**config.mk**
```make
export PLATFORM = ihp-sg13g2
export DESIGN_NAME = fx_bc_mp
export DESIGN_NICKNAME = d
export VERILOG_FILES = /design/src/rtl/fx_bc_mp.sv
export SDC_FILE = /design/constraint.sdc
export NUM_CORES = 1
export LEC_CHECK = 0
export BUFFER_PORTS_ARGS = -buffer_cell sg13g2_buf_1
export CELL_PAD_IN_SITES_DETAIL_PLACEMENT = 1
export CELL_PAD_IN_SITES_GLOBAL_PLACEMENT = 2
export CORE_ASPECT_RATIO = 2
export CORE_MARGIN = 20
export CORE_UTILIZATION = 49
export CTS_BUF_LIST = sg13g2_buf_8
export CTS_CLUSTER_DIAMETER = 150
export DETAILED_ROUTE_END_ITERATION = 10
export PLACE_DENSITY_LB_ADDON = 0.3
export SYNTH_ARGS = -nofsm -noshare
export SYNTH_HDL_FRONTEND = slang
export SYNTH_SLANG_ARGS = --single-unit
```
**constraint.sdc**
```tcl
create_clock -name clk_sys -period 3.6 [get_ports clk_sys]
set_clock_uncertainty 0.05 [all_clocks]
set_input_delay 1.08 -clock clk_sys [delete_from_list [all_inputs] [get_ports clk_sys]]
set_output_delay 1.08 -clock clk_sys [all_outputs]
set_load 0.1 [all_outputs]
```
**src/rtl/fx_bc_mp.sv**
```systemverilog
// fx bus master: buffers decoded codec commands in a FIFO and replays them as
// single or burst fx write/read cycles on a one-hot selected device channel.
module fx_bc_mp #(
  parameter int AW     = 16,
  parameter int DW     = 8,
  parameter int NDEV   = 4,
  parameter int RD_LAT = 2,
  parameter int FDEPTH = 4
) (
  input  logic            clk_sys,
  input  logic            rst_n,
  input  logic [7:0]      cmd_dev,
  input  logic [7:0]      cmd_mod,
  input  logic [7:0]      cmd_addr,
  input  logic [DW-1:0]   cmd_data,
  input  logic            cmd_rw,
  input  logic [3:0]      cmd_len,
  input  logic            cmd_vld,
  output logic            cmd_rdy,
  output logic [DW-1:0]   cmd_q,
  output logic            cmd_qvld,
  output logic            cmd_err,
  output logic            busy,
  output logic [NDEV-1:0] fx_cs,
  output logic [AW-1:0]   fx_waddr,
  output logic            fx_wr,
  output logic [DW-1:0]   fx_data,
  output logic            fx_rd,
  output logic [AW-1:0]   fx_raddr,
  input  logic [DW-1:0]   fx_q
);

  localparam int PW = (FDEPTH > 1) ? $clog2(FDEPTH) : 1;
  localparam logic [PW-1:0]   PTR_ONE  = 1;
  localparam logic [PW:0]     CNT_ONE  = 1;
  localparam logic [PW:0]     CNT_FULL = (PW+1)'(FDEPTH);
  localparam logic [NDEV-1:0] CS_ONE   = 1;
  localparam logic [3:0]      LAT_M1   = 4'(RD_LAT - 1);
  localparam logic [3:0]      LAT_END  = 4'(RD_LAT);

  typedef struct packed {
    logic [7:0]    dev;
    logic [7:0]    mod;
    logic [7:0]    addr;
    logic [DW-1:0] data;
    logic          rw;
    logic [3:0]    len;
  } entry_t;

  typedef enum logic [2:0] {IDLE, CHECK, WR, RD_ISS, RD_WAIT, DONE} state_t;

  state_t        state, state_nxt;
  entry_t        fifo_mem [FDEPTH];
  entry_t        head;
  logic [PW-1:0] wr_ptr, rd_ptr;
  logic [PW:0]   count, count_nxt;
  logic          push, pop;
  logic          issue_wr, issue_rd, set_cs, clr_cs, err_nxt, sample;

  logic [7:0]    w_dev, w_mod, beat_addr;
  logic [DW-1:0] w_data;
  logic          w_rw;
  logic [3:0]    beats_left, lat_cnt;
  logic          dev_bad;

  // Command FIFO
  assign push = cmd_vld & cmd_rdy;
  assign head = fifo_mem[rd_ptr];

  always_ff @(posedge clk_sys) begin
    if (push) fifo_mem[wr_ptr] <= '{cmd_dev, cmd_mod, cmd_addr, cmd_data, cmd_rw, cmd_len};
  end

  always_comb begin
    count_nxt = count;
    if (push && !pop)      count_nxt = count + CNT_ONE;
    else if (!push && pop) count_nxt = count - CNT_ONE;
  end

  // cmd_rdy is registered, so a pop from a full FIFO reopens it one cycle later
  always_ff @(posedge clk_sys or negedge rst_n) begin
    if (!rst_n) begin
      wr_ptr  <= '0;
      rd_ptr  <= '0;
      count   <= '0;
      cmd_rdy <= 1'b0;
    end else begin
      if (push) wr_ptr <= wr_ptr + PTR_ONE;
      if (pop)  rd_ptr <= rd_ptr + PTR_ONE;
      count   <= count_nxt;
      cmd_rdy <= (count_nxt != CNT_FULL);
    end
  end

  assign busy    = (state != IDLE) || (count != '0);
  assign dev_bad = (w_dev >= 8'(NDEV));

  // Sequencer
  always_ff @(posedge clk_sys or negedge rst_n) begin
    if (!rst_n) state <= IDLE;
    else        state <= state_nxt;
  end

  always_comb begin
    state_nxt = state;
    pop       = 1'b0;
    issue_wr  = 1'b0;
    issue_rd  = 1'b0;
    set_cs    = 1'b0;
    clr_cs    = 1'b0;
    err_nxt   = 1'b0;
    sample    = 1'b0;
    case (state)
      IDLE: begin
        if (count != '0) begin
          pop       = 1'b1;
          state_nxt = CHECK;
        end
      end
      CHECK: begin
        if (dev_bad) begin
          err_nxt   = 1'b1;
          state_nxt = IDLE;
        end else begin
          set_cs = 1'b1;
          if (w_rw) begin
            issue_rd  = 1'b1;
            state_nxt = RD_ISS;
          end else begin
            issue_wr  = 1'b1;
            state_nxt = WR;
          end
        end
      end
      WR: begin
        if (beats_left != 4'd0) issue_wr  = 1'b1;
        else                    state_nxt = DONE;
      end
      RD_ISS: state_nxt = RD_WAIT;
      RD_WAIT: begin
        if (lat_cnt == LAT_M1) sample = 1'b1;
        if (lat_cnt == LAT_END) begin
          if (beats_left != 4'd0) begin
            issue_rd  = 1'b1;
            state_nxt = RD_ISS;
          end else begin
            state_nxt = DONE;
          end
        end
      end
      DONE: begin
        clr_cs    = 1'b1;
        state_nxt = IDLE;
      end
      default: state_nxt = IDLE;
    endcase
  end

  // Working copy of the popped command; only consulted after a pop
  always_ff @(posedge clk_sys) begin
    if (pop) begin
      w_dev     <= head.dev;
      w_mod     <= head.mod;
      w_data    <= head.data;
      w_rw      <= head.rw;
      beat_addr <= head.addr;
    end else if (issue_wr || issue_rd) begin
      beat_addr <= beat_addr + 8'd1;
    end
  end

  // Bus outputs; the first beat is issued from CHECK, so beats_left starts at len
  always_ff @(posedge clk_sys or negedge rst_n) begin
    if (!rst_n) begin
      beats_left <= '0;
      lat_cnt    <= '0;
      fx_cs      <= '0;
      fx_wr      <= 1'b0;
      fx_rd      <= 1'b0;
      fx_waddr   <= '0;
      fx_raddr   <= '0;
      fx_data    <= '0;
      cmd_q      <= '0;
      cmd_qvld   <= 1'b0;
      cmd_err    <= 1'b0;
    end else begin
      if (pop)
        beats_left <= head.len;
      else if ((issue_wr || issue_rd) && state != CHECK)
        beats_left <= beats_left - 4'd1;

      if (state == RD_ISS)       lat_cnt <= '0;
      else if (state == RD_WAIT) lat_cnt <= lat_cnt + 4'd1;

      if (set_cs)      fx_cs <= CS_ONE << w_dev[2:0];
      else if (clr_cs) fx_cs <= '0;

      fx_wr <= issue_wr;
      fx_rd <= issue_rd;
      if (issue_wr) begin
        fx_waddr <= AW'({w_mod, beat_addr});
        fx_data  <= w_data;
      end
      if (issue_rd) fx_raddr <= AW'({w_mod, beat_addr});

      if (sample) cmd_q <= fx_q;
      cmd_qvld <= sample;
      cmd_err  <= err_nxt;
    end
  end

endmodule

```
==> results of run 1 <==
-- worst paths after layout --
path                       slack [ps]  cells past startpoint               to           from
max                              1290                      6  fifo_mem[0][14]        cmd_vld
min                               240                      2         fx_cs[3]       fx_cs[3]
max reg2reg                      1500                      7      fx_raddr[5]  beats_left[1]
min reg2reg                       240                      2         fx_cs[3]       fx_cs[3]
max in group asynchronous        1670                      4      fx_raddr[9]          rst_n
min in group asynchronous        1230                      2       lat_cnt[0]          rst_n
-- cell usage in the layout, fill, tap and decap left out, types with 3 or more instances in the layout --
cell	synthesis	routed
nand2_1	26	26
xnor2_1	14	14
buf_8	4	41
nand4_1	4	4
nor3_1	10	10
inv_1	11	11
a21o_1	4	4
nand2b_1	5	5
tiehi	1	181
mux2_1	219	219
buf_2	11	5
and2_1	3	3
o21ai_1	19	19
buf_1	27	164
nand3_1	10	10
a21oi_1	14	14
a22oi_1	6	6
nor2_1	10	10
nor4_1	3	3
dfrbpq_1	256	256
mux4_1	37	37
-- layout make-up --
class	count	area share [%]
tie cells	181	5.74
inverters	12	0.293
clock buffers	41	4.22
repair buffers	169	5.39
multi-input cells	398	29.6
flip-flops and latches	256	54.8
-- power breakdown --
part           switching (uW)  total (uW)  internal [uW]
clock network             683        1520            841
registers                 524        6270           5750
logic                    1850        3540           1700
-- per-layer routing --
layer / vias to the layer above / part of all wire, % / track usage [%]
Metal3: 27 / 41 / 10.8
Metal4: 0 / 0.72 / 0.127
Metal5: - / 0 / 0
Metal2: 2763 / 58 / 19.6
Metal1: 3352 / - / -
-- state kept, by name, summed over array words and instances (netlist names), 2 cells and up --
register and flops:
w_data 8, rd_ptr 2, w_mod 8, beats_left 4, wr_ptr 2, count 3, lat_cnt 4, fx_raddr 16
fifo_mem 148, fx_waddr 16, beat_addr 8, fx_data 8, state 3, fx_cs 4, w_dev 8, cmd_q 8
-- logic make-up (layout without fill, tap and decap cells) --
| group | count (synthesis) | count (layout) | share of synthesized area [%] |
|---|---|---|---|
| multiplexers | 256 | 256 | 27.1 |
| flip-flops | 256 | 256 | 63.1 |
| AND/OR/NAND/NOR | 82 | 82 | 3.69 |
| buffers and inverters | 61 | 222 | 2.81 |
| AO/OA/AOI/OAI | 44 | 44 | 2.16 |
| XOR/XNOR | 16 | 16 | 1.17 |
| other | 1 | 181 | 0.0365 |
-- through the flow --
| stage | utilization, % | power [uW] | std cells | hold WS, ps | worst slack (ps) |
|---|---|---|---|---|---|
| 6_report | 57.6 | 11300 | 1057 | 238 | 1290 |
| 5_1_grt | 57.6 | 11800 | 1057 | 259 | 1180 |
| 4_1_cts | 57.6 | 11500 | 1057 | 240 | 1300 |
| 3_5_place_dp | 55.2 | 9920 | 1016 | 231 | 985 |
| 3_3_place_gp | 55.2 | 9840 | 1016 | 223 | 1060 |
| 2_1_floorplan | - | 9180 | 896 | 228 | 1530 |
-- critical path, stage by stage --
cell,delay [ps]
buf_1,80
nand2_1,150
nor3_1,460
buf_2,270
buf_2,190
mux2_1,180
==> summary.md, run 1 <==
| Metric | Value |
|---|---|
| Outcome | finished, final reports clean |
| CTS tree | built |
| TritonRoute pass-1 iters | 4 |
| Slew Limit Fails | 0 |
| CTS Buf Count | 41 |
| Root Buffer | buf_8 |
| Hold/Removal Path Class | reg2reg |
| Metal3 WL post-DR | 13.4 mm |
| Max-Cap Viols | 0 |
| Top post-synthesis cells by area | dfrbpq_1 (63%), mux2_1 (20%), mux4_1 (7.1%) |
| Area leader, netlist | dfrbpq_1 |
| Post-route setup TNS | 0 ps |
| Routed wl Metal4 | 233 um |
| Deepest clock path buffer count | 3 |
| Clock Latency Late Sink | 270 ps |
| Post-CTS Hold Buffers | 0 |
| Post_cts resized | 0 |
| WS Path Type | in2reg |
| Pleak | 1.11 uW |
| Layout fillers | 2282 |
| Total track usage | 7.39% |
| Cell Area, Placed | 21900 um2 |
| Pwr per Cell Area | 495 nW/um2 |
| CP arrival | 2410 ps |
| Initial antenna violation count | 0 |
| Vias in the first global route | 6978 |
| # setup viols final | 0 |
| Wl on Metal2 | 18.9 mm |
| Cells after synthesis | 716 |
| Antenna Cells | 0 |
| Register area share after synthesis | 63.1% |
| Top Ports | 106 |
| Syn Area/Cell | 27.8 um2 |
| Starting Density | 50.0% |
| Share of cells above drive strength 1 | 4.73% |
| Crit end category | flip-flop |
| Post-synth top cells | dfrbpq_1 (256), mux2_1 (219), mux4_1 (37), buf_1 (27), nand2_1 (26) |
| Cell with the most instances after synthesis | dfrbpq_1 |
| GRT overflow | 0 |
| Max-fanout violation count | 0 |
| FF+latch area | 12500 um2 |
| Post-Syn Area | 19900 um2 |
| Via density | 5.81 |
| DP HPWL | 25.1 mm |
| Area of the multi-input gates | 6780 um2 |
| Core ar. | 39700 um2 |
| Peak VDD IR | 4.73 mV |
| Tmin final | 2310 ps |
| Row cnt | 74 |
| Number of post-CTS setup repair buffers | 0 |
| Synth Flop Type | dfrbpq_1 |
| Number of port buffers | 105 |
| Die Y | 325 um |
| WL/cell | 30.7 um |
| Final worst path period share | 64.1% |
| Synth warnings | 1 |
| Slew @ Worst Pin | 533 ps |
| CTS clk-pin slew, worst paths | 30 ps |
| CP Launch Type | primary input |
| CTS Sinks | 256 |
| Final nets | 1107 |
| Slew headroom | 78.7% |
| Routability Congestion | 0.513 |
| Post-route design area | 22900 um2 |
| RSZ-0062 raised after global routing | no |
| Largest net degree at the start of global routing | 9 |
| Final Hold Fails | 0 |
| CP required | 3700 ps |
| Via count | 6142 |
| DRT antenna net count | 0 |
| Synth-to-Final Area Change | 15.2% |
| First-pass GRT wire length | 50.5 mm |
| Max Fanout on Critical Path | 8 |
| Final wirelength | 32.5 mm |
| TAP cells | 0 |
| Max Freq | 0.434 GHz |
| Full die area | 59300 um2 |
| Iteration-0 DRC count of the detailed router | 170 |
| Share of the synthesized area in the top cell type | 63.1% |
| Die Width | 182 um |
| Synth cell types | 33 |
| H-tree depth | 3 |
| DRC | 0 |
| FF+latch count, synth | 256 |
Power figures use the tool's default switching activity.
==> run 2, diff against run 1 <==
- CORE_UTILIZATION: 49 -> 46
- clock period: 3.6 -> 2.2 ns (I/O delays scaled with it)
==> run 2 against run 1 <==
Net effect: non-clock buffer count grew 12; via count rose by 1.6%; worst setup slack got worse by 960 ps; clock power grew 64%; critical path depth is 3 lower; final cell count is 1.1% higher; register-to-register slack lost 980 ps; power up 66%; critical path type is now reg2out; largest power group unchanged.
==> summary.md, run 2 (same netlist as run 1, synthesis figures left out) <==
| Metric | Value |
|---|---|
| Outcome | finished, final reports clean |
| Top Registers | fifo_mem x148, fx_raddr x16, fx_waddr x16 |
| Worst Setup EP | busy |
| Full die area | 62500 um2 |
| Cell Area, Placed | 22100 um2 |
| Placed Cells | 1028 |
| Largest net degree at the start of global routing | 9 |
| Pleak | 1.28 uW |
| Number of post-CTS setup repair buffers | 0 |
| H-tree depth | 3 |
| Die Y | 334 um |
| Final nets | 1119 |
| Share of cells above drive strength 1 | 5.24% |
| Iteration-0 DRC count of the detailed router | 232 |
| Die Width | 187 um |
| Max Freq | 0.536 GHz |
| DP HPWL | 26.8 mm |
| CTS clk-pin slew, worst paths | 30 ps |
| Post-Layout Cell Count | 1069 |
| CP arrival | 1160 ps |
| Post-route design area | 23000 um2 |
| Reg2reg path depth | 6 |
| Post-route setup TNS | 0 ps |
| Setup slack, reg-to-reg | 520 ps |
| Most frequent cells in the layout | dfrbpq_1 (256), mux2_1 (219), tiehi (181) |
| Deepest clock path buffer count | 3 |
| TAP cells | 0 |
| Top Ports | 106 |
| DRC | 0 |
| Initial antenna violation count | 0 |
| Layout fillers | 2514 |
| CP required | 1490 ps |
| Via density | 5.84 |
| Synth-to-Final Area Change | 15.8% |
| Post-CTS Hold Buffers | 0 |
| CP Launch Type | flip-flop |
| Root Buffer | buf_8 |
| First-pass GRT wire length | 52.3 mm |
| CTS Sinks | 256 |
| Antenna Cells | 0 |
| Max-Cap Viols | 0 |
| R2r endpoint | fx_raddr[10] |
| Pwr per Cell Area | 818 nW/um2 |
| WS Path Type | reg2out |
| Final Hold Fails | 0 |
| Most common cell after layout, fill and taps aside | dfrbpq_1 |
| Peak VDD IR | 7.54 mV |
| Tmin final | 1870 ps |
| Final wirelength | 34.5 mm |
| Largest register FFs | 148 |
| GRT overflow | 0 |
| DRT antenna net count | 0 |
| CTS Buf Count | 41 |
| Core ar. | 42600 um2 |
| Slew Limit Fails | 0 |
| Total track usage | 7.44% |
| Max-fanout violation count | 0 |
| Slew headroom | 81.6% |
| Routability Congestion | 0.502 |
| Starting Density | 46.7% |
| Max Fanout on Critical Path | 4 |
| Vias in the first global route | 6856 |
| Biggest register | fifo_mem |
| Slew @ Worst Pin | 460 ps |
| RSZ-0062 raised after global routing | no |
| Number of port buffers | 105 |
| WL/cell | 32.2 um |
| CTS tree | built |
| TritonRoute pass-1 iters | 4 |
| Final worst path period share | 84.8% |
| Clock Latency Late Sink | 280 ps |
| Post_cts resized | 0 |
| Crit path from | count[1] |
| # setup viols final | 0 |
| Via count | 6239 |
| Row cnt | 77 |
| RR Startpoint | beats_left[1] |
| Crit end category | primary output |
| Hold/Removal Path Class | reg2reg |
## run 2: per-layer routing
layer	wire length (um)	track usage, %	share of wire [%]	vias to the layer above
Metal1	-	-	-	3375
Metal2	20700	20.6	60	2819
Metal3	13300	10.1	39	45
Metal4	484	0	1.4	0
Metal5	0	0	0	-
## run 2: worst min path at each step
stage | start | to | depth (start not counted) | slack [ps]
after floorplan | w_rw | state[0] | 2 | 230
after global placement | fx_cs[1] | fx_cs[1] | 2 | 220
after detailed placement | fx_cs[3] | fx_cs[3] | 2 | 230
after CTS | fx_cs[3] | fx_cs[3] | 2 | 240
after global routing | fx_cs[3] | fx_cs[3] | 2 | 260
final | fx_cs[3] | fx_cs[3] | 2 | 240
## run 2: area by class of cell
class	count	area, um2	area share, %
Sequential cell	256	12500	54.5
Multi-Input combinational cell	398	6780	29.4
Timing Repair Buffer	181	1350	5.88
Tie cell	181	1310	5.71
Clock buffer	41	967	4.20
Inverter	12	67.1	0.292
## run 2: power breakdown
part / switching (uW) / total [uW] / internal [uW]
Sequential: 883 / 10300 / 9420
Clock: 1120 / 2490 / 1380
Combinational: 3200 / 6020 / 2830
## run 2: critical path, cell delays in order (launching register included)
cell	delay [ps]
dfrbpq_1	210
nor3_1	250
nand2_1	100
buf_1	310
## run 2: stage by stage
stage / utilization (%) / hold slack, ps / worst slack (ps) / power [uW]
global placement: 51.8 / 221 / 367 / 16400
CTS: 54.0 / 242 / 285 / 19000
finish: 54.0 / 235 / 334 / 18800
detailed placement: 51.8 / 233 / 330 / 16500
floorplan: - / 228 / 552 / 15000
global route: 54.0 / 262 / 207 / 19700
==> run 3, diff against run 2 <==
- CORE_UTILIZATION: 46 -> 41
- clock period: 2.2 -> 1.5 ns (I/O delays scaled with it)
==> run 3 against run 2 <==
Net effect: wire length grew 2.8%; hold slack lost 5.5 ps; core utilization shrank 4.2 points; highest routed layer unchanged; final cell count grew 1.7%; critical endpoint unchanged.
==> summary.md, run 3 (same netlist as run 1, synthesis figures left out) <==
| Metric | Value |
|---|---|
| Root Buffer | buf_8 |
| Starting Density | 41.8% |
| Max-Cap Viols | 0 |
| Share of cells above drive strength 1 | 11.6% |
| Via count | 6223 |
| Critical path, cell by cell | nor3_2, buf_2, nand2_2, buf_8 |
| Initial antenna violation count | 0 |
| Hold/Removal Path Class | reg2reg |
| Iteration-0 DRC count of the detailed router | 267 |
| Full die area | 68800 um2 |
| Vias in the first global route | 7124 |
| Slew @ Worst Pin | 436 ps |
| Biggest register | fifo_mem |
| Number of port buffers | 105 |
| FF+latch area | 12600 um2 |
| Reg power frac | 53.7% |
| Crit-path slowest cell | dfrbpq_2 |
| Die Y | 351 um |
| CP max stage delay | 200 ps |
| Final wirelength | 35.4 mm |
| Top Ports | 106 |
| Setup ws final | 91.9 ps |
| Core ar. | 47600 um2 |
| WS Path Type | reg2out |
| Row cnt | 81 |
| Clock power frac | 13.1% |
| Switching portion of total power | 27.0% |
| WL/cell | 32.6 um |
| CTS tree | built |
| Final Hold Fails | 0 |
| Top Registers | fifo_mem x148, fx_raddr x16, fx_waddr x16 |
| Synth-to-Final Area Change | 19.4% |
| Tmin final | 1410 ps |
| Routed wl Metal4 | 146 um |
| Metal3 WL post-DR | 14.4 mm |
| CTS clk-pin slew, worst paths | 30 ps |
| Max Fanout on Critical Path | 4 |
| CP arrival | 910 ps |
| Deepest clock path buffer count | 3 |
| # setup viols final | 0 |
| Top sig layer | Metal4 |
| P_sw | 7550 uW |
| Max Freq | 0.710 GHz |
| GRT overflow | 0 |
| P_int | 20400 uW |
| Slew headroom | 82.6% |
| Slew Limit Fails | 0 |
| Clock Latency Late Sink | 280 ps |
| Peak VDD IR | 18.3 mV |
| First-pass GRT wire length | 53.9 mm |
| Wl on Metal2 | 20.9 mm |
| CP required | 1000 ps |
| Final worst path period share | 93.9% |
| H-tree depth | 3 |
| Largest net degree at the start of global routing | 9 |
| Place WS | 17.5 ps |
| Crit end category | primary output |
| Post-CTS Hold Buffers | 0 |
| Via density | 5.72 |
| TritonRoute pass-1 iters | 4 |
| Overall power | 28000 uW |
| TAP cells | 0 |
| Pwr per Cell Area | 1180 nW/um2 |
| Post-route setup TNS | 0 ps |
| Post-Route Utilization | 49.9% |
| CP Launch Type | flip-flop |
| DP HPWL | 27.5 mm |
| Final nets | 1137 |
| Worst Path Buf+Inv | 2 |
| Pleak | 1.56 uW |
| Comb pwr share | 33.1% |
| Routability Congestion | 0.509 |
| CP top delay family | buffers and inverters |
| Most common cell after layout, fill and taps aside | dfrbpq_1 |
| DRC | 0 |
| DRT antenna net count | 0 |
| Area of the multi-input gates | 6810 um2 |
| CTS Buf Count | 41 |
| Antenna Cells | 0 |
| RSZ-0062 raised after global routing | no |
| Max-fanout violation count | 0 |
| Layout fillers | 2879 |
| Total track usage | 6.90% |
| Outcome | finished, final reports clean |
| Die Width | 196 um |
| Most frequent cells in the layout | dfrbpq_1 (251), mux2_1 (219), tiehi (181) |
| Largest register FFs | 148 |
| CTS Sinks | 256 |
## run 3: stage by stage
stage	instances	cell area (um2)	hold slack, ps
finish	1087	23700	230
global route	1087	23700	254
CTS	1085	23700	236
detailed placement	1043	22700	227
global placement	1043	22700	222
floorplan	896	21200	228
## run 3: final timing paths
check / cells past startpoint / to / startpoint / slack [ps]
max: 4 / busy / count[0] / 90
min: 2 / fx_cs[1] / fx_cs[1] / 230
max reg2reg: 6 / fx_data[1] / w_dev[6] / 130
min reg2reg: 2 / fx_cs[1] / fx_cs[1] / 230
max in group asynchronous: 3 / fx_waddr[12] / rst_n / 590
min in group asynchronous: 1 / cmd_q[2] / rst_n / 460
## run 3: power by group through the flow
stage          Combinational [uW]  Sequential [uW]  Clock (uW)
2_1_floorplan                5480            16600           0
3_3_place_gp                 9200            15100           0
3_5_place_dp                 9330            15200           0
4_1_cts                      9420            15100        3750
5_1_grt                      9980            15300        3990
6_report                     9280            15000        3680
## run 3: metal layers
layer / track usage (%) / up-vias
Metal4: 0 / 0
Metal2: 18.7 / 2803
Metal5: 0 / -
Metal3: 9.97 / 16
Metal1: - / 3404
## run 3: final cells by class
type | instances | share of cell area, %
Tie cell | 181 | 5.53
Timing Repair Buffer | 199 | 8.57
Clock buffer | 41 | 4.07
Inverter | 12 | 0.283
Sequential cell | 256 | 52.9
Multi-Input combinational cell | 398 | 28.7
## run 3: repair_timing
item / in CTS / in global routing
setup endpoints to repair: 1 / 18
pin swaps: 1 / 1
resized for setup: 4 / 8
setup buffers: 1 / 2
## run 3: tightest hold or removal path, stage by stage, from the launching register on
cell	delay, ps
dfrbpq_1	170
nand2_1	30
o21ai_1	40
